[src/rtl/pong_pkg.sv]
// Shared Pong datapath constants: visible timing, hit-vector bit positions
// and the collision detector state encoding.
package pong_pkg;

  localparam int H_ACTIVE = 640;
  localparam int V_ACTIVE = 480;

  localparam int HIT_W       = 6;
  localparam int HIT_TOP     = 0;
  localparam int HIT_BOTTOM  = 1;
  localparam int HIT_PADDLE1 = 2;
  localparam int HIT_PADDLE2 = 3;
  localparam int HIT_GOAL_L  = 4;
  localparam int HIT_GOAL_R  = 5;

  typedef enum logic [1:0] {
    SYNC_WAIT = 2'd0,
    SCAN      = 2'd1,
    PUBLISH   = 2'd2,
    HOLD      = 2'd3
  } cd_state_e;

endpackage

[src/rtl/collision_detect_if.sv]
// Pixel-stream and result bundle between the sync/mask sources and the
// collision detector; also carries the detector state for observation.
interface collision_detect_if;
  import pong_pkg::*;

  // No valid/ready: one pixel per clock, never stalled. The masks describe
  // the pixel whose hcount/vcount were presented one clock earlier.
  logic [9:0]       hcount;
  logic [9:0]       vcount;
  logic             ball_on;
  logic             paddle1_on;
  logic             paddle2_on;
  logic             collision;
  logic [HIT_W-1:0] hit;
  logic [7:0]       frame_hits;
  cd_state_e        state;

  modport master (
    output hcount, vcount, ball_on, paddle1_on, paddle2_on,
    input  collision, hit, frame_hits, state
  );

  modport slave (
    input  hcount, vcount, ball_on, paddle1_on, paddle2_on,
    output collision, hit, frame_hits, state
  );

endinterface

[src/rtl/region_decode.sv]
// Combinational map of a screen coordinate onto the visible area and the
// wall/goal bands; shared with the renderer.
module region_decode #(
  parameter int H_ACTIVE    = pong_pkg::H_ACTIVE,
  parameter int V_ACTIVE    = pong_pkg::V_ACTIVE,
  parameter int WALL_TOP    = 8,
  parameter int WALL_BOTTOM = 472,
  parameter int GOAL_LEFT   = 4,
  parameter int GOAL_RIGHT  = 636
) (
  input  logic [9:0] hd,
  input  logic [9:0] vd,
  output logic       active,
  output logic       top,
  output logic       bottom,
  output logic       goal_l,
  output logic       goal_r
);

  localparam logic [9:0] H_END  = 10'(H_ACTIVE);
  localparam logic [9:0] V_END  = 10'(V_ACTIVE);
  localparam logic [9:0] TOP_E  = 10'(WALL_TOP);
  localparam logic [9:0] BOT_S  = 10'(WALL_BOTTOM);
  localparam logic [9:0] GL_E   = 10'(GOAL_LEFT);
  localparam logic [9:0] GR_S   = 10'(GOAL_RIGHT);

  assign active = (hd < H_END) && (vd < V_END);
  assign top    = (vd < TOP_E);
  assign bottom = (vd >= BOT_S);
  assign goal_l = (hd < GL_E);
  assign goal_r = (hd >= GR_S);

endmodule

[src/rtl/collision_detect.sv]
// Per-frame collision detector: accumulates ball contacts during the active
// scan and publishes a held hit vector at the start of vertical blanking.
module collision_detect #(
  parameter int H_ACTIVE    = pong_pkg::H_ACTIVE,
  parameter int V_ACTIVE    = pong_pkg::V_ACTIVE,
  parameter int WALL_TOP    = 8,
  parameter int WALL_BOTTOM = 472,
  parameter int GOAL_LEFT   = 4,
  parameter int GOAL_RIGHT  = 636
) (
  input  logic               clk,
  input  logic               reset_n,
  collision_detect_if.slave  bus
);
  import pong_pkg::*;

  localparam logic [9:0] V_END = 10'(V_ACTIVE);

  logic [9:0]       hd;
  logic [9:0]       vd;
  logic             coord_valid;
  logic             in_active;
  logic             in_top;
  logic             in_bottom;
  logic             in_goal_l;
  logic             in_goal_r;
  logic [HIT_W-1:0] pix_bits;
  logic [HIT_W-1:0] acc;
  logic [HIT_W-1:0] acc_next;
  logic [HIT_W-1:0] hit_q;
  logic             collision_q;
  logic [7:0]       frame_hits_q;
  logic             load;
  logic             frame_origin;
  logic             publish_pt;
  cd_state_e        state;
  cd_state_e        state_next;

  // coord_valid keeps the reset value of hd/vd (0,0) from posing as a
  // frame origin, so a partial frame after reset is never accepted.
  always_ff @(posedge clk or negedge reset_n) begin
    if (!reset_n) begin
      hd          <= '0;
      vd          <= '0;
      coord_valid <= 1'b0;
    end else begin
      hd          <= bus.hcount;
      vd          <= bus.vcount;
      coord_valid <= 1'b1;
    end
  end

  region_decode #(
    .H_ACTIVE    (H_ACTIVE),
    .V_ACTIVE    (V_ACTIVE),
    .WALL_TOP    (WALL_TOP),
    .WALL_BOTTOM (WALL_BOTTOM),
    .GOAL_LEFT   (GOAL_LEFT),
    .GOAL_RIGHT  (GOAL_RIGHT)
  ) u_region (
    .hd     (hd),
    .vd     (vd),
    .active (in_active),
    .top    (in_top),
    .bottom (in_bottom),
    .goal_l (in_goal_l),
    .goal_r (in_goal_r)
  );

  always_comb begin
    pix_bits              = '0;
    pix_bits[HIT_TOP]     = in_top;
    pix_bits[HIT_BOTTOM]  = in_bottom;
    pix_bits[HIT_PADDLE1] = bus.paddle1_on;
    pix_bits[HIT_PADDLE2] = bus.paddle2_on;
    pix_bits[HIT_GOAL_L]  = in_goal_l;
    pix_bits[HIT_GOAL_R]  = in_goal_r;
  end

  assign frame_origin = coord_valid && (hd == 10'd0) && (vd == 10'd0);
  assign publish_pt   = (hd == 10'd0) && (vd == V_END);

  // The results register on the edge that enters PUBLISH, which lands them
  // two clocks after vcount reaches V_ACTIVE.
  always_comb begin
    state_next = state;
    acc_next   = acc;
    load       = 1'b0;
    case (state)
      SYNC_WAIT: begin
        if (frame_origin) state_next = SCAN;
      end
      SCAN: begin
        if (frame_origin) begin
          acc_next = '0;
        end else if (publish_pt) begin
          state_next = PUBLISH;
          load       = 1'b1;
          acc_next   = '0;
        end else if (bus.ball_on && in_active) begin
          acc_next = acc | pix_bits;
        end
      end
      PUBLISH: begin
        state_next = HOLD;
      end
      HOLD: begin
        if (frame_origin) state_next = SCAN;
      end
      default: begin
        state_next = SYNC_WAIT;
        acc_next   = '0;
      end
    endcase
  end

  always_ff @(posedge clk or negedge reset_n) begin
    if (!reset_n) begin
      state <= SYNC_WAIT;
      acc   <= '0;
    end else begin
      state <= state_next;
      acc   <= acc_next;
    end
  end

  always_ff @(posedge clk or negedge reset_n) begin
    if (!reset_n) begin
      hit_q        <= '0;
      collision_q  <= 1'b0;
      frame_hits_q <= '0;
    end else if (load) begin
      hit_q       <= acc;
      collision_q <= |acc;
      if ((|acc) && (frame_hits_q != 8'hFF)) frame_hits_q <= frame_hits_q + 8'd1;
    end
  end

  assign bus.hit        = hit_q;
  assign bus.collision  = collision_q;
  assign bus.frame_hits = frame_hits_q;
  assign bus.state      = state;

endmodule

[src/flat_wrapper.sv]
// flat-port wrapper written by rule: the top's interface ports become plain ports
module collision_detect_flat import pong_pkg::*;
#(
  parameter int H_ACTIVE    = pong_pkg::H_ACTIVE,
  parameter int V_ACTIVE    = pong_pkg::V_ACTIVE,
  parameter int WALL_TOP    = 8,
  parameter int WALL_BOTTOM = 472,
  parameter int GOAL_LEFT   = 4,
  parameter int GOAL_RIGHT  = 636
)
  (clk, reset_n, bus_hcount, bus_vcount, bus_ball_on, bus_paddle1_on, bus_paddle2_on, bus_collision, bus_hit, bus_frame_hits, bus_state);
  collision_detect_if bus_i ();
  input  logic clk;
  input  logic reset_n;
  input wire logic [$bits(bus_i.hcount)-1:0] bus_hcount;
  input wire logic [$bits(bus_i.vcount)-1:0] bus_vcount;
  input wire logic [$bits(bus_i.ball_on)-1:0] bus_ball_on;
  input wire logic [$bits(bus_i.paddle1_on)-1:0] bus_paddle1_on;
  input wire logic [$bits(bus_i.paddle2_on)-1:0] bus_paddle2_on;
  output wire logic [$bits(bus_i.collision)-1:0] bus_collision;
  output wire logic [$bits(bus_i.hit)-1:0] bus_hit;
  output wire logic [$bits(bus_i.frame_hits)-1:0] bus_frame_hits;
  output wire logic [$bits(bus_i.state)-1:0] bus_state;
  assign bus_i.hcount = bus_hcount;
  assign bus_i.vcount = bus_vcount;
  assign bus_i.ball_on = bus_ball_on;
  assign bus_i.paddle1_on = bus_paddle1_on;
  assign bus_i.paddle2_on = bus_paddle2_on;
  assign bus_collision = bus_i.collision;
  assign bus_hit = bus_i.hit;
  assign bus_frame_hits = bus_i.frame_hits;
  assign bus_state = bus_i.state;
  collision_detect #(.H_ACTIVE(H_ACTIVE), .V_ACTIVE(V_ACTIVE), .WALL_TOP(WALL_TOP), .WALL_BOTTOM(WALL_BOTTOM), .GOAL_LEFT(GOAL_LEFT), .GOAL_RIGHT(GOAL_RIGHT)) u_core (.clk(clk), .reset_n(reset_n), .bus(bus_i));
endmodule
[config.mk]
export PLATFORM = ihp-sg13g2
export DESIGN_NAME = collision_detect_flat
export DESIGN_NICKNAME = d
export VERILOG_FILES = /design/src/rtl/pong_pkg.sv /design/src/rtl/collision_detect_if.sv /design/src/rtl/region_decode.sv /design/src/rtl/collision_detect.sv /design/src/flat_wrapper.sv
export SDC_FILE = /design/constraint.sdc
export NUM_CORES = 1
export LEC_CHECK = 0
export BUFFER_PORTS_ARGS = -buffer_cell sg13g2_buf_2
export CAP_MARGIN = 40
export CORE_MARGIN = 17
export CORE_UTILIZATION = 50
export DETAILED_ROUTE_END_ITERATION = 7
export PLACE_DENSITY = 0.82
export REMOVE_ABC_BUFFERS = 1
export SYNTH_ARGS = -nofsm -noshare
export SYNTH_HDL_FRONTEND = slang
export SYNTH_SLANG_ARGS = --single-unit
[constraint.sdc]
create_clock -name clk -period 1.65 [get_ports clk]
set_input_delay 0.0825 -clock clk [delete_from_list [all_inputs] [get_ports clk]]
set_output_delay 0.0825 -clock clk [all_outputs]
set_load 0.02 [all_outputs]
[ihp-sg13g2_excerpts/config.mk]
# Some lines of ihp-sg13g2/config.mk
# A value set with ?= is a default, which the design's own settings replace.
export DONT_USE_CELLS += \
sg13g2_lgcp_1 \
sg13g2_sighold \
sg13g2_slgcp_1 \
sg13g2_dfrbp_2
export IO_PLACER_V ?= Metal2
export IO_PLACER_H ?= Metal3
export MIN_ROUTING_LAYER    ?= Metal2
export MAX_ROUTING_LAYER    ?= Metal5
[ihp-sg13g2_excerpts/tech.lef]
# Some lines of ihp-sg13g2/lef/sg13g2_tech.lef
LAYER Metal2
  TYPE ROUTING ;
  DIRECTION VERTICAL ;
  PITCH 0.48 ;
  WIDTH 0.20 ;
END Metal2
LAYER Metal3
  TYPE ROUTING ;
  DIRECTION HORIZONTAL ;
  PITCH 0.42 ;
  WIDTH 0.20 ;
END Metal3
LAYER Metal4
  TYPE ROUTING ;
  DIRECTION VERTICAL ;
  PITCH 0.48 ;
  WIDTH 0.20 ;
END Metal4
LAYER Metal5
  TYPE ROUTING ;
  DIRECTION HORIZONTAL ;
  PITCH 0.42 ;
  WIDTH 0.20 ;
END Metal5
# Some lines of ihp-sg13g2/lef/sg13g2_stdcell.lef
SITE CoreSite
  CLASS CORE ;
  SIZE 0.48 BY 3.78 ;
END CoreSite
[ihp-sg13g2_excerpts/setRC.tcl]
# Some lines of ihp-sg13g2/setRC.tcl
# kohm/um and pF/um, for estimates until the routed wires are extracted.
set_layer_rc -layer Metal2 -resistance 2.53519E-03 -capacitance 1.69121E-04
set_layer_rc -layer Metal3 -resistance 1.54329E-03 -capacitance 1.82832E-04
set_layer_rc -layer Metal4 -resistance 6.31424E-04 -capacitance 1.66454E-04
set_layer_rc -layer Metal5 -resistance 6.84051E-04 -capacitance 8.57431E-05
set_wire_rc -signal -resistance 2.07259E-03 -capacitance 1.73072E-04
set_wire_rc -clock -resistance 2.48603E-03 -capacitance 1.44812E-04
[ihp-sg13g2_excerpts/cells.lib]
/* Parts of the Liberty data used for synthesis and timing (excerpt, values as in the source).
   Cells: for some kinds of gate, the type with the most instances after synthesis (run 1). Some
   cells of the worst setup path after synthesis (run 1) are included. Some of that path's arcs have
   their delay table, in full. The other tables are samples, cut to their first index points. Other
   cells, attributes and tables are omitted. */
/* ihp-sg13g2/lib/sg13g2_stdcell_typ_1p20V_25C.lib */
library (sg13g2_stdcell_typ_1p20V_25C) {
  delay_model : table_lookup;
  capacitive_load_unit (1,pf);
  leakage_power_unit : "1pW";
  time_unit : "1ns";
  voltage_unit : "1V";
  input_threshold_pct_fall : 50;
  input_threshold_pct_rise : 50;
  nom_temperature : 25;
  nom_voltage : 1.2;
  output_threshold_pct_fall : 50;
  output_threshold_pct_rise : 50;
  slew_lower_threshold_pct_fall : 20;
  slew_lower_threshold_pct_rise : 20;
  slew_upper_threshold_pct_fall : 80;
  slew_upper_threshold_pct_rise : 80;
  operating_conditions (sg13g2_stdcell_typ_1p20V_25C) {
    process : 1;
    temperature : 25;
    voltage : 1.2;
  }
  power_lut_template (POWER_7x7ds1) {
    variable_1 : input_transition_time;
    variable_2 : total_output_net_capacitance;
  }
  lu_table_template (TIMING_DELAY_7x7ds1) {
    variable_1 : input_net_transition;
    variable_2 : total_output_net_capacitance;
  }
  power_lut_template (passive_POWER_7x1ds1) {
    variable_1 : input_transition_time;
  }
  cell (sg13g2_a21oi_1) {
    area : 9.072;
    cell_leakage_power : 114.477;
    pin (Y) {
      direction : "output";
      function : "!((A1*A2)+B1)";
      max_capacitance : 0.3;
    }
    pin (A1) {
      direction : "input";
      capacitance : 0.00301392;
    }
    pin (A2) {
      direction : "input";
      capacitance : 0.00304949;
    }
    pin (B1) {
      direction : "input";
      capacitance : 0.00287829;
    }
  }
  cell (sg13g2_dfrbpq_1) {
    area : 48.9888;
    cell_leakage_power : 510.516;
    pin (Q) {
      direction : "output";
      function : "IQ";
      max_capacitance : 0.3;
      timing () {
        related_pin : "CLK";
        timing_sense : non_unate;
        timing_type : rising_edge;
        cell_fall (TIMING_DELAY_7x7ds1) {
          index_1 ("0.0186, 0.0966, 0.174, 0.3294, 0.6408, 1.263, 2.5074");
          index_2 ("0.001, 0.0234, 0.039, 0.0648, 0.108, 0.18, 0.3");
          values ( \
            "0.154285, 0.209118, 0.243731, 0.300859, 0.396453, 0.555453, 0.820278", \
            "0.191894, 0.246853, 0.281603, 0.338701, 0.434144, 0.593605, 0.857955", \
            "0.217177, 0.272107, 0.306819, 0.363899, 0.459339, 0.618299, 0.883161", \
            "0.253708, 0.308658, 0.343414, 0.400468, 0.495945, 0.654813, 0.919667", \
            "0.304544, 0.359502, 0.394272, 0.451322, 0.546755, 0.705678, 0.97054", \
            "0.373717, 0.428682, 0.463415, 0.520528, 0.615938, 0.774976, 1.03977", \
            "0.460282, 0.51517, 0.549932, 0.607023, 0.702482, 0.861511, 1.12629" \
          );
        }
      }
    }
    pin (CLK) {
      direction : "input";
      capacitance : 0.00276968;
      internal_power () {
        rise_power (passive_POWER_7x1ds1) {
          index_1 ("0.0186, 0.0966, 0.174");
          values ( \
            "0.0110468, 0.0106605, 0.0106869" \
          );
        }
      }
    }
    pin (D) {
      direction : "input";
      capacitance : 0.00141962;
    }
    pin (RESET_B) {
      direction : "input";
      capacitance : 0.00508666;
    }
    ff (IQ,IQN) {
      clear : "RESET_B'";
      clocked_on : "CLK";
      next_state : "D";
    }
  }
  cell (sg13g2_mux2_1) {
    area : 18.144;
    cell_leakage_power : 246.339;
    pin (X) {
      direction : "output";
      function : "(!S*A0)+(S*A1)";
      max_capacitance : 0.3;
      internal_power () {
        related_pin : "S";
        rise_power (POWER_7x7ds1) {
          index_1 ("0.0186, 0.0966, 0.174");
          index_2 ("0.001, 0.0234, 0.039");
          values ( \
            "0.00907677, 0.00945737, 0.00948487", \
            "0.00898543, 0.00934673, 0.00940513", \
            "0.00895423, 0.00924473, 0.00930633" \
          );
        }
      }
    }
    pin (A0) {
      direction : "input";
      capacitance : 0.00278055;
    }
    pin (A1) {
      direction : "input";
      capacitance : 0.00288461;
    }
    pin (S) {
      direction : "input";
      capacitance : 0.00505031;
    }
  }
  cell (sg13g2_nand2b_1) {
    area : 9.072;
    pin (Y) {
      direction : "output";
      function : "!(!A_N*B)";
      max_capacitance : 0.3;
      timing () {
        related_pin : "A_N";
        timing_sense : positive_unate;
        timing_type : combinational;
        cell_fall (TIMING_DELAY_7x7ds1) {
          index_1 ("0.0186, 0.0966, 0.174, 0.3294, 0.6408, 1.263, 2.5074");
          index_2 ("0.001, 0.0234, 0.039, 0.0648, 0.108, 0.18, 0.3");
          values ( \
            "0.0626503, 0.158686, 0.222765, 0.32854, 0.505194, 0.799829, 1.29049", \
            "0.0948581, 0.191487, 0.25572, 0.361616, 0.538731, 0.83314, 1.32399", \
            "0.11484, 0.211766, 0.276001, 0.381948, 0.558875, 0.853438, 1.34449", \
            "0.142651, 0.240671, 0.305152, 0.411212, 0.588038, 0.882696, 1.37386", \
            "0.179495, 0.280579, 0.34457, 0.450354, 0.627321, 0.922105, 1.41301", \
            "0.224471, 0.333789, 0.397423, 0.502937, 0.67897, 0.973889, 1.46451", \
            "0.27708, 0.403655, 0.467955, 0.573956, 0.750569, 1.04411, 1.53455" \
          );
        }
      }
    }
    pin (A_N) {
      direction : "input";
      capacitance : 0.00224218;
    }
    pin (B) {
      direction : "input";
      capacitance : 0.00302537;
    }
  }
  cell (sg13g2_nor2_1) {
    area : 7.2576;
    cell_leakage_power : 82.9235;
    pin (Y) {
      direction : "output";
      function : "!(A+B)";
      max_capacitance : 0.3;
    }
    pin (A) {
      direction : "input";
      capacitance : 0.00304068;
    }
    pin (B) {
      direction : "input";
      capacitance : 0.00291906;
    }
  }
  cell (sg13g2_nor4_2) {
    area : 21.7728;
    pin (Y) {
      direction : "output";
      function : "!(A+B+C+D)";
      max_capacitance : 0.6;
      timing () {
        related_pin : "C";
        timing_sense : negative_unate;
        timing_type : combinational;
        cell_rise (TIMING_DELAY_7x7ds1) {
          index_1 ("0.0186, 0.0966, 0.174, 0.3294, 0.6408, 1.263, 2.5074");
          index_2 ("0.001, 0.0468, 0.078, 0.1296, 0.216, 0.36, 0.6");
          values ( \
            "0.0914896, 0.366506, 0.550948, 0.855455, 1.36546, 2.2153, 3.6316", \
            "0.115165, 0.392629, 0.577629, 0.883228, 1.39341, 2.24354, 3.6603", \
            "0.13108, 0.416917, 0.602156, 0.908036, 1.41844, 2.26848, 3.6865", \
            "0.153907, 0.466131, 0.653109, 0.959166, 1.47017, 2.32141, 3.73868", \
            "0.184139, 0.555214, 0.753106, 1.06475, 1.57717, 2.42881, 3.84633", \
            "0.230443, 0.693614, 0.92144, 1.25852, 1.78741, 2.64101, 4.05772", \
            "0.308915, 0.898428, 1.17894, 1.57503, 2.16212, 3.05847, 4.48963" \
          );
        }
      }
    }
    pin (A) {
      direction : "input";
      capacitance : 0.00575888;
    }
    pin (B) {
      direction : "input";
      capacitance : 0.00571716;
    }
    pin (C) {
      direction : "input";
      capacitance : 0.00567206;
    }
    pin (D) {
      direction : "input";
      capacitance : 0.00553397;
    }
  }
}
# The excerpt's cells in the synthesized netlist (run 1)
# cell n total_area_um2
set synth_cell_usage {}
lappend synth_cell_usage {dfrbpq_1 44 2155.5}
lappend synth_cell_usage {a21oi_1 9 81.6}
lappend synth_cell_usage {nor2_1 8 58.1}
lappend synth_cell_usage {mux2_1 7 127.0}
lappend synth_cell_usage {nor4_2 5 108.9}
lappend synth_cell_usage {nand2b_1 4 36.3}
lappend synth_cell_usage {{other types (19)} 52 524.4}
lappend synth_cell_usage {{all cells} 129 3091.7}

# Slew, load and delay along the worst setup path after synthesis (run 1)
# No wires, ideal clock.
dict set report synth_path_start {
  path_kind {register to register}
  launch_clk_at_ns 0.0000
}
# cell arc edges input_transition_ns fanout load_pF cell_delay_ns out_arrival_ns
set synth_arcs {}
lappend synth_arcs {dfrbpq_1 CLK->Q rise->fall 0.0000 4 0.0273 0.2088 0.2088}
lappend synth_arcs {nand2b_1 A_N->Y fall->fall 0.0904 4 0.0143 0.1494 0.3583}
lappend synth_arcs {nand3b_1 A_N->Y fall->fall 0.1017 2 0.0079 0.1513 0.5096}
lappend synth_arcs {nor4_2 C->Y fall->rise 0.1029 7 0.0204 0.2344 0.7440}
lappend synth_arcs {and2_1 A->X rise->rise 0.2341 2 0.0080 0.1534 0.8974}
lappend synth_arcs {mux2_1 S->X rise->fall 0.0520 1 0.0014 0.1542 1.0516}
dict set report synth_path_end {
  arrival_ns 1.0516
  required_time_ns 1.5277
  setup_slack_ns 0.4761
}

==> results.yml, run 1 <==
drt:
  vias: 1161
  finalWirelength_mm: 4.96
  drt_iter0_drc: 68
  drc_errors: 0
  dr.pass1.iters: 4
  routed_via_density: 5.53
  drt-wirelength-per-cell_um: 23.6
  postRouteAntennaNets: 0
worst_hold_path:
  hold_start: "bus_paddle2_on"
  hold_path_depth: 3
  hold_end: "u_core.acc[3]$_DFFE_PN0P_"
  hold_path.class: "in2reg"
pwr:
  sequentialPowerShare: 0.746
  p_int_uw: 1690
  power_uw: 1950
  leakagePower_uw: 0.145
  p_per_area_nw_per_um2: 488
  combPwrFrac: 0.036
  vdd.ir_drop.worst_v: 0.00482
  switching_share: 0.130
  switchingPower_uw: 253
  clock_power_share: 0.218
logic_synthesis:
  yosysTopAreaCellShare: 0.697
  yosysSeqAreaShare: 0.697
  avgSynthCellArea_um2: 24.0
  ys_warn_count: 1
  synth-seq-cells: 44
  syn-cell-area_um2: 3090
  yosysUniqueCellTypes: 25
  synth_top_cell_by_area: "dfrbpq_1"
  yosys-top-cells-area: "dfrbpq_1 (70%), mux2_1 (4.1%), nor4_2 (3.5%)"
  netlist_instances: 129
layout:
  layout-drive-gt1-share: 0.271
  n_antenna_cell: 0
  nets: 233
  areaGrowthSynthToFinish_pct: 29.2
clock_tree:
  post-cts-setup-buffers: 0
  insertion_delay_ps: 220
  cts_buffers: 9
  cts_root_buf: "buf_4"
  ctsHtreeMaxLevel: 3
  cts.sinks: 44
  cts_tree: "built"
  cts_buffer_depth: 2
  clk_transition_reported_paths_ps: 40
global_routing:
  grt_max_degree: 9
  antenna_found_initial: 0
  grt.overflow.total: 0
  grt_use_total: 0.0597
  grt_pass1_vias: 1275
  grt_first_pass_wirelength_mm: 8.16
place:
  hpwl_mm: 3.75
  gp_congestion: 0.545
  portBuffers: 41
sta:
  hold_viol: 0
  drv_slew: 0
  finalCriticalPeriod_ps: 1290
  worst_pin_slew_ps: 300
  finalCritPeriodShare: 0.781
  slew_headroom: 0.880
  timing.fmax_ghz: 0.776
  fin_skew_ps: 4.09
  drv_fanout: 0
  tns_ps: 0
  grt_setup_unrepaired: "no"
  setup_violations: 0
worst_setup_path:
  rrSetupSlack_ps: 360
  crit_required_ps: 1760
  r2r-start: "u_core.bus.state[1]$_DFFE_PN0P_"
  critical_path.endpoint_type: "flip-flop"
  worstPathMaxFanout: 7
  r2r-end: "u_core.bus.frame_hits[6]$_DFFE_PN0P_"
  crit_type: "reg2reg"
  rr_worst_depth: 5
  cp-start-kind: "flip-flop"
  arrival_ps: 1400
floorplanning:
  fp.dieArea_um2: 12700
  coreArea_um2: 5910
  die_w_um: 113
  start_util: 0.523
  pin_count: 42
  rows: 20
  die_h_um: 113
  taps: 0
flow_run:
  drv_cap: 0
status:
  outcome: "finished clean"
## worst max path at each step
stage | from | to | cells past startpoint
after floorplan | u_core.bus.state[1]$_DFFE_PN0P_ | u_core.bus.frame_hits[6]$_DFFE_PN0P_ | 5
after global placement | u_core.bus.state[1]$_DFFE_PN0P_ | u_core.bus.frame_hits[6]$_DFFE_PN0P_ | 5
after detailed placement | u_core.hd[8]$_DFF_PN0_ | u_core.bus.frame_hits[6]$_DFFE_PN0P_ | 5
after CTS | u_core.bus.state[1]$_DFFE_PN0P_ | u_core.bus.frame_hits[6]$_DFFE_PN0P_ | 5
after global routing | u_core.bus.state[1]$_DFFE_PN0P_ | u_core.bus.frame_hits[6]$_DFFE_PN0P_ | 5
final | u_core.bus.state[1]$_DFFE_PN0P_ | u_core.bus.frame_hits[6]$_DFFE_PN0P_ | 5
## sequential cells by signal, indices dropped and copies added (netlist names)
register	cells
u_core.hd	10
u_core.vd	10
u_core.bus.frame_hits	8
u_core.acc	6
u_core.bus.hit	6
u_core.bus.state	2
u_core.bus.collision	1
u_core.coord_valid	1
## kinds of logic (layout without fill, tap and decap cells)
kind of cell	after synthesis	in the layout	synth area share
xor+xnor	5	5	0.0235
compound gates	17	17	0.0534
mux	7	7	0.0411
other cells	1	1	0.00235
simple gates	50	50	0.174
buf+inv	5	86	0.00880
flops	44	44	0.697
## critical path, stage by stage, from the launching register on
cell      delay [ps]
dfrbpq_1         200
nand2b_1         170
nand3b_1         170
nor4_2           290
and2_1           170
mux2_1           160
## cells in the mapped netlist (all sizes together)
library cell	instances
a21o	3
a21oi	9
xnor2	5
nor3	2
nand2	5
and4	2
dfrbpq	44
tiehi	1
nor2	8
or4	1
and2	4
nand3	5
or2	2
nor4	8
and3	1
nand3b	1
mux2	7
o21ai	5
nor2b	2
inv	5
nand4	5
nand2b	4
## layer usage
metal	routed length [µm]	up-vias	GRT usage
Metal1	-	652	-
Metal2	2930	501	0.159
Metal3	1980	8	0.0884
Metal4	39	0	0
Metal5	0	-	0
## final cells by class
class | count | area (µm²)
timing repair buffer | 68 | 749
sequential | 44 | 2160
tie | 1 | 7.26
clock inverter | 4 | 21.8
multi-input combinational | 79 | 902
clock buffer | 9 | 131
inverter | 5 | 27.2
fill | 286 | 1920
## cells in the final DEF (no fill, tap or decap)
cell and instances:
and3_1 1, a21oi_1 9, nand2b_1 4, nor2_1 8, nand4_1 5, and4_1 2, inv_1 9, or4_1 1
nand3_1 5, nor4_1 3, buf_4 9, tiehi 1, mux2_1 7, o21ai_1 5, or2_1 1, and2_1 4
buf_1 7, nor2b_1 2, nand2_1 4, or2_2 1, dfrbpq_1 44, xnor2_1 5, buf_2 41, a21o_1 3
nor4_2 5, dlygate4sd3_1 20, nand2_2 1, nor3_1 2, nand3b_1 1
## power groups by stage
stage          Sequential, µW  Clock, µW  Combinational [µW]
2_1_floorplan            1470          0                6.36
3_3_place_gp             1470          0                39.1
3_5_place_dp             1470          0                41.5
4_1_cts                  1450        434                70.3
5_1_grt                  1450        481                76.9
6_report                 1450        425                70.5
## timing repair
item                      CTS  global route
hold endpoints to repair   20             0
resized for setup           0             0
hold buffers               20             0
## through the flow
| stage | worst slack (ps) | utilization | hold WS (ps) | cell area [µm²] | std cells |
|---|---|---|---|---|---|
| floorplan | 476 | - | 115 | 3090 | 129 |
| global placement | 421 | 0.594 | 173 | 3510 | 177 |
| detailed placement | 377 | 0.594 | 174 | 3510 | 177 |
| CTS | 362 | 0.675 | 41.0 | 3990 | 210 |
| global route | 258 | 0.675 | 47.1 | 3990 | 210 |
| finish | 362 | 0.675 | 44.4 | 3990 | 210 |
Power figures use the tool's default switching activity.
==> inputs of run 2 (changes only) <==
ABC_AREA = 1   (was unset)
PLACE_DENSITY = 0.81   (was 0.82)
clock period = 1.26 ns   (was 1.65 ns; I/O delays follow)
==> run 2 against run 1 <==
Die area is 6.3% higher. Worst setup slack worse by 230 ps. Worst hold slack better by 19 ps. Final area is 7.9% higher. Synthesized cell count is 36% higher. Fmax is 14% higher. Sequential power is 31% higher. Critical endpoint unchanged. Utilization is 0.99 points lower. Power is 32% higher.
==> results.yml, run 2 <==
logic_synthesis:
  synth-main-ff-cell: "dfrbpq_1"
  netlist_instances: 176
  ys_warn_count: 1
  avgSynthCellArea_um2: 19.2
  yosysUniqueCellTypes: 25
  synth_top_cell_by_area: "dfrbpq_1"
  syn-cell-area_um2: 3370
  synth_most_common_cell: "dfrbpq_1"
  yosysTopAreaCellShare: 0.639
  yosysSeqAreaShare: 0.639
  synth-seq-cells: 44
  synthTopCellsByCount: "dfrbpq_1 (44), nand2_1 (36), nand3_1 (19)"
  yosys-top-cells-area: "dfrbpq_1 (64%), nand2_1 (7.8%), nand3_1 (5.1%)"
layout:
  layout_common_cells: "buf_2 (44), dfrbpq_1 (44), nand2_1 (36)"
  areaGrowthSynthToFinish_pct: 27.8
  layout-drive-gt1-share: 0.274
  num-fill-cells: 296
  post-route-util: 0.665
  n_antenna_cell: 0
  nets: 286
place:
  gp_congestion: 0.507
  hpwl_mm: 3.89
  portBuffers: 41
sta:
  drv_fanout: 0
  drv_slew: 0
  finalCritPeriodShare: 0.896
  slew_headroom: 0.896
  tns_ps: 0
  grt_setup_unrepaired: "no"
  worst_pin_slew_ps: 260
  setup_violations: 0
  timing.fmax_ghz: 0.885
  finalCriticalPeriod_ps: 1130
  fin_skew_ps: 6.68
  hold_viol: 0
global_routing:
  antenna_found_initial: 0
  grt_pass1_vias: 1519
  grt_first_pass_wirelength_mm: 9.41
  grt.overflow.total: 0
  grt_use_total: 0.0625
  grt_max_degree: 9
floorplanning:
  pin_count: 42
  taps: 0
  rows: 21
  die_h_um: 116
  die_w_um: 116
  start_util: 0.520
  fp.dieArea_um2: 13500
  coreArea_um2: 6480
worst_setup_path:
  cp_slowest_stage_delay_ps: 210
  arrival_ps: 1240
  cp_top_family: "simple AND/OR/NAND/NOR gates"
  worstPathMaxFanout: 8
  crit_type: "reg2reg"
  critical_path.slowest_cell: "dfrbpq_1"
  r2r-end: "u_core.bus.frame_hits[6]$_DFFE_PN0P_"
  crit_chain: "nand3_1, nor3_2, nand2_2, nor2b_2, nand2_2, nand2_2, nand2_1, nand2_1"
  r2r-start: "u_core.bus.frame_hits[2]$_DFFE_PN0P_"
  cp-start-kind: "flip-flop"
  rr_worst_depth: 8
  critPathBufInv: 0
  critical_path.endpoint_type: "flip-flop"
  crit_required_ps: 1370
  crit_top_cell: "nand2_2"
  rrSetupSlack_ps: 130
drt:
  vias: 1387
  postRouteAntennaNets: 0
  dr_wl_metal3_mm: 2.17
  drt-wirelength-per-cell_um: 20.8
  routed_via_density: 5.27
  dr.pass1.iters: 4
  drt_iter0_drc: 63
  route.metal4.wl_um: 43
  finalWirelength_mm: 5.48
  drc_errors: 0
  wl_metal2_mm: 3.27
  highest_layer: "Metal4"
clock_tree:
  insertion_delay_ps: 220
  ctsHtreeMaxLevel: 3
  cts_tree: "built"
  clk_transition_reported_paths_ps: 40
  cts_buffer_depth: 2
  cts_root_buf: "buf_4"
  cts.sinks: 44
  cts_buffers: 9
  post-cts-setup-buffers: 0
pwr:
  vdd.ir_drop.worst_v: 0.00547
  p_per_area_nw_per_um2: 598
  leakagePower_uw: 0.168
worst_hold_path:
  hold_path.class: "in2async"
flow_run:
  drv_cap: 0
status:
  outcome: "finished clean"
## run 2: cell families (layout without fill, tap and decap cells)
family | count (synthesis) | in the layout | synth area share
and+or+nand+nor | 101 | 101 | 0.262
muxes | 4 | 4 | 0.0215
buffers and inverters | 11 | 98 | 0.0258
AOI/OAI and AO/OA | 11 | 11 | 0.0318
DFF | 44 | 44 | 0.639
other | 1 | 1 | 0.00215
xor gates and xnor gates | 4 | 4 | 0.0172
## run 2: how the worst max path moves through the flow
stage,start,endpoint,slack (ps),cells past startpoint
after floorplan,u_core.bus.state[0]$_DFFE_PN0P_,u_core.bus.frame_hits[0]$_DFFE_PN0P_,-100,7
after global placement,u_core.hd[6]$_DFF_PN0_,u_core.bus.hit[1]$_DFFE_PN0P_,130,7
after detailed placement,u_core.hd[5]$_DFF_PN0_,u_core.bus.hit[0]$_DFFE_PN0P_,100,7
after CTS,u_core.hd[3]$_DFF_PN0_,u_core.bus.hit[0]$_DFFE_PN0P_,70,7
after global routing,u_core.bus.frame_hits[2]$_DFFE_PN0P_,u_core.bus.frame_hits[6]$_DFFE_PN0P_,0.9,8
final,u_core.bus.frame_hits[2]$_DFFE_PN0P_,u_core.bus.frame_hits[6]$_DFFE_PN0P_,130,8
## run 2: layout make-up
class / count / area (µm²) / area share
clock inverters: 4 / 21.8 / 0.00505
repair buffers: 77 / 827 / 0.192
multi-input cells: 120 / 1120 / 0.260
clock buffers: 9 / 131 / 0.0303
inverters: 8 / 45.4 / 0.0105
flip-flops and latches: 44 / 2160 / 0.500
tie cells: 1 / 7.26 / 0.00168
## run 2: worst reg2reg max path, stage by stage (launching register included)
cell and delay [ps]:
dfrbpq_1 210, nand3_1 130, nor3_2 150, nand2_2 90
nor2b_2 80, nand2_2 130, nand2_2 110, nand2_1 70
nand2_1 40
## run 2: per-stage QoR
step / power (µW) / instances / worst slack (ps) / hold WS (ps) / cell area, µm²
after floorplan: 1950 / 173 / -99.5 / 95.2 / 3330
after global placement: 1990 / 230 / 134 / 154 / 3820
after detailed placement: 2000 / 230 / 99.2 / 154 / 3820
after CTS: 2590 / 263 / 72.2 / 58.7 / 4300
after global routing: 2670 / 263 / 0.930 / 49.9 / 4310
final: 2580 / 263 / 131 / 63.0 / 4310
## run 2: where the power goes
part	internal, µW	total, µW	switching, µW
logic	67.5	108	41.0
clock network	272	564	292
registers	1890	1900	11.0
## run 2: routing by layer
layer / global-route usage / up-vias
Metal3: 0.0869 / 16
Metal1: - / 780
Metal4: 0 / 0
Metal5: 0 / -
Metal2: 0.175 / 591
## run 2: timing repair
action / CTS / global route
gates resized for setup: 0 / 4
hold endpoints to repair: 20 / 0
setup endpoints to repair: 0 / 7
hold buffers: 20 / 0
==> inputs of run 3 (changes only) <==
--- a/config.mk
+++ b/config.mk
@@ -8,3 +8,2 @@
 export ABC_AREA = 1
-export BUFFER_PORTS_ARGS = -buffer_cell sg13g2_buf_2
 export CAP_MARGIN = 40
@@ -13,3 +12,4 @@
 export DETAILED_ROUTE_END_ITERATION = 7
-export PLACE_DENSITY = 0.81
+export DONT_BUFFER_PORTS = 1
+export PLACE_DENSITY = 0.74
 export REMOVE_ABC_BUFFERS = 1
--- a/constraint.sdc
+++ b/constraint.sdc
@@ -3,2 +3,2 @@
 set_output_delay 0.063 -clock clk [all_outputs]
-set_load 0.02 [all_outputs]
+set_load 0.01 [all_outputs]
==> run 3 against run 2 <==
The run now ends with fanout limit unresolved. Clock power fell by 0.7%. Non-clock buffer count shrank 40. Fmax is 1.1% lower. Cell count shrank 15%. Power fell by 1.1%. Largest power group unchanged. Combinational power decreased by 21%. Clock skew fell by 1.7 ps. Wire length is 3.0% lower. Final area is 7.8% lower. Sequential share of layout area up 4.2 points.
==> results.yml, run 3 (synthesized netlist as in run 2, its figures left out) <==
drt:
  drc_errors: 0
  routed_via_density: 5.70
  wl_metal2_mm: 3.03
  route.metal4.wl_um: 75
  dr.pass1.iters: 4
  dr_wl_metal3_mm: 2.21
  drt-wirelength-per-cell_um: 23.8
  drt_iter0_drc: 78
  vias: 1270
  finalWirelength_mm: 5.32
  postRouteAntennaNets: 0
sta:
  grt_setup_unrepaired: "yes"
  worst_pin_slew_ps: 275
  drv_slew: 0
  hold_viol: 0
  finalCritPeriodShare: 0.906
  slew_headroom: 0.890
  fin_skew_ps: 4.96
  drv_fanout: 1
  timing.fmax_ghz: 0.876
  whs_ps: 44.1
  finalCriticalPeriod_ps: 1140
  setup_violations: 0
global_routing:
  grt.overflow.total: 0
  grt_pass1_vias: 1279
  grt_first_pass_wirelength_mm: 8.35
  grt_use_total: 0.0568
  grt_max_degree: 45
  antenna_found_initial: 0
worst_setup_path:
  cp-start-kind: "flip-flop"
  arrival_ps: 1250
  critical_path.slowest_cell: "dfrbpq_1"
  crit_chain: "nor2_2, nand2_1, nor3_2, nand3_1, nor2b_2, buf_2, nand3_1, nand2_1"
  cp_slowest_stage_delay_ps: 190
  crit_required_ps: 1360
  rr_worst_depth: 8
  crit_type: "reg2reg"
  critical_path.endpoint_type: "flip-flop"
  worstPathMaxFanout: 6
place:
  gp_congestion: 0.532
  portBuffers: 0
  hpwl_mm: 3.61
  dp.cells: 181
floorplanning:
  die_w_um: 116
  start_util: 0.520
  pin_count: 42
  rows: 21
  fp.dieArea_um2: 13500
  taps: 0
  die_h_um: 116
  coreArea_um2: 6480
pwr:
  leakagePower_uw: 0.183
  p_per_area_nw_per_um2: 642
  vdd.ir_drop.worst_v: 0.00641
layout:
  layout.cells.non_filler: 223
  layout-drive-gt1-share: 0.135
  layout_common_cells: "dfrbpq_1 (44), nand2_1 (36), dlygate4sd3_1 (20)"
  n_antenna_cell: 0
  nets: 246
  num-fill-cells: 315
  areaGrowthSynthToFinish_pct: 17.9
  final_common_cell: "dfrbpq_1"
status:
  violations: "fanout limit"
  outcome: "finished, violations left"
worst_hold_path:
  hold_path.class: "in2reg"
  hold_path_depth: 4
clock_tree:
  insertion_delay_ps: 220
  cts_root_buf: "buf_4"
  cts_buffers: 9
  ctsHtreeMaxLevel: 3
  cts_buffer_depth: 2
  clk_transition_reported_paths_ps: 40
  cts_tree: "built"
  cts.sinks: 44
flow_run:
  drv_cap: 0
## run 3: cell count changes in the layout (fill, tap and decap cells not counted)
cell    change
buf_4       -1
buf_16      +1
buf_2      -42
buf_1       +2
## run 3: layer usage
metal | vias to the layer above | track usage | part of all wire
Metal1 | 699 | - | -
Metal2 | 548 | 0.153 | 0.57
Metal3 | 23 | 0.0835 | 0.42
Metal4 | 0 | 0 | 0.014
Metal5 | - | 0 | 0
## run 3: area by class of cell
cell class | instances | area (µm²) | area share
repair buffers | 37 | 492 | 0.124
multi-input cells | 120 | 1120 | 0.282
inverters | 8 | 45.4 | 0.0114
tie cells | 1 | 7.26 | 0.00183
flip-flops and latches | 44 | 2160 | 0.542
clock inverters | 4 | 21.8 | 0.00548
clock buffers | 9 | 131 | 0.0329
## run 3: critical path, delay by kind of cell (launching register included)
kind | cells | cell delay [ps]
flip-flops | 1 | 190
AND/OR/NAND/NOR | 7 | 710
buffers and inverters | 1 | 140
## run 3: worst paths after layout
kind                       slack [ps]                                   end                      start
max                               120  u_core.bus.frame_hits[3]$_DFFE_PN0P_     u_core.hd[5]$_DFF_PN0_
min                                40             u_core.acc[3]$_DFFE_PN0P_             bus_paddle2_on
max reg2reg                       120  u_core.bus.frame_hits[3]$_DFFE_PN0P_     u_core.hd[5]$_DFF_PN0_
min reg2reg                       300             u_core.acc[4]$_DFFE_PN0P_  u_core.acc[4]$_DFFE_PN0P_
max in group asynchronous        1160                u_core.vd[0]$_DFF_PN0_                    reset_n
min in group asynchronous          60  u_core.bus.frame_hits[6]$_DFFE_PN0P_                    reset_n
## run 3: what timing repair did
item	in CTS	in global routing
gates resized for setup	0	2
hold buffers	20	1
setup buffers	0	8
hold endpoints to repair	64	44
setup endpoints to repair	0	12
## run 3: power by group
| part | switching, µW | total (µW) | internal (µW) |
|---|---|---|---|
| Sequential | 11.0 | 1900 | 1890 |
| Combinational | 33.2 | 85.0 | 51.8 |
| Clock | 288 | 560 | 272 |
| Total | 333 | 2550 | 2220 |
## run 3: stage by stage
stage	util	TNS [ps]	worst slack [ps]	power, µW	instance area (µm²)
4_1_cts	0.597	0	62.2	2540	3870
3_3_place_gp	0.523	0	124	1950	3390
2_1_floorplan	-	-460	-65.9	1950	3330
3_5_place_dp	0.523	0	88.1	1950	3390
6_report	0.613	0	118	2550	3970
5_1_grt	0.613	-69.0	-23.9	2620	3970
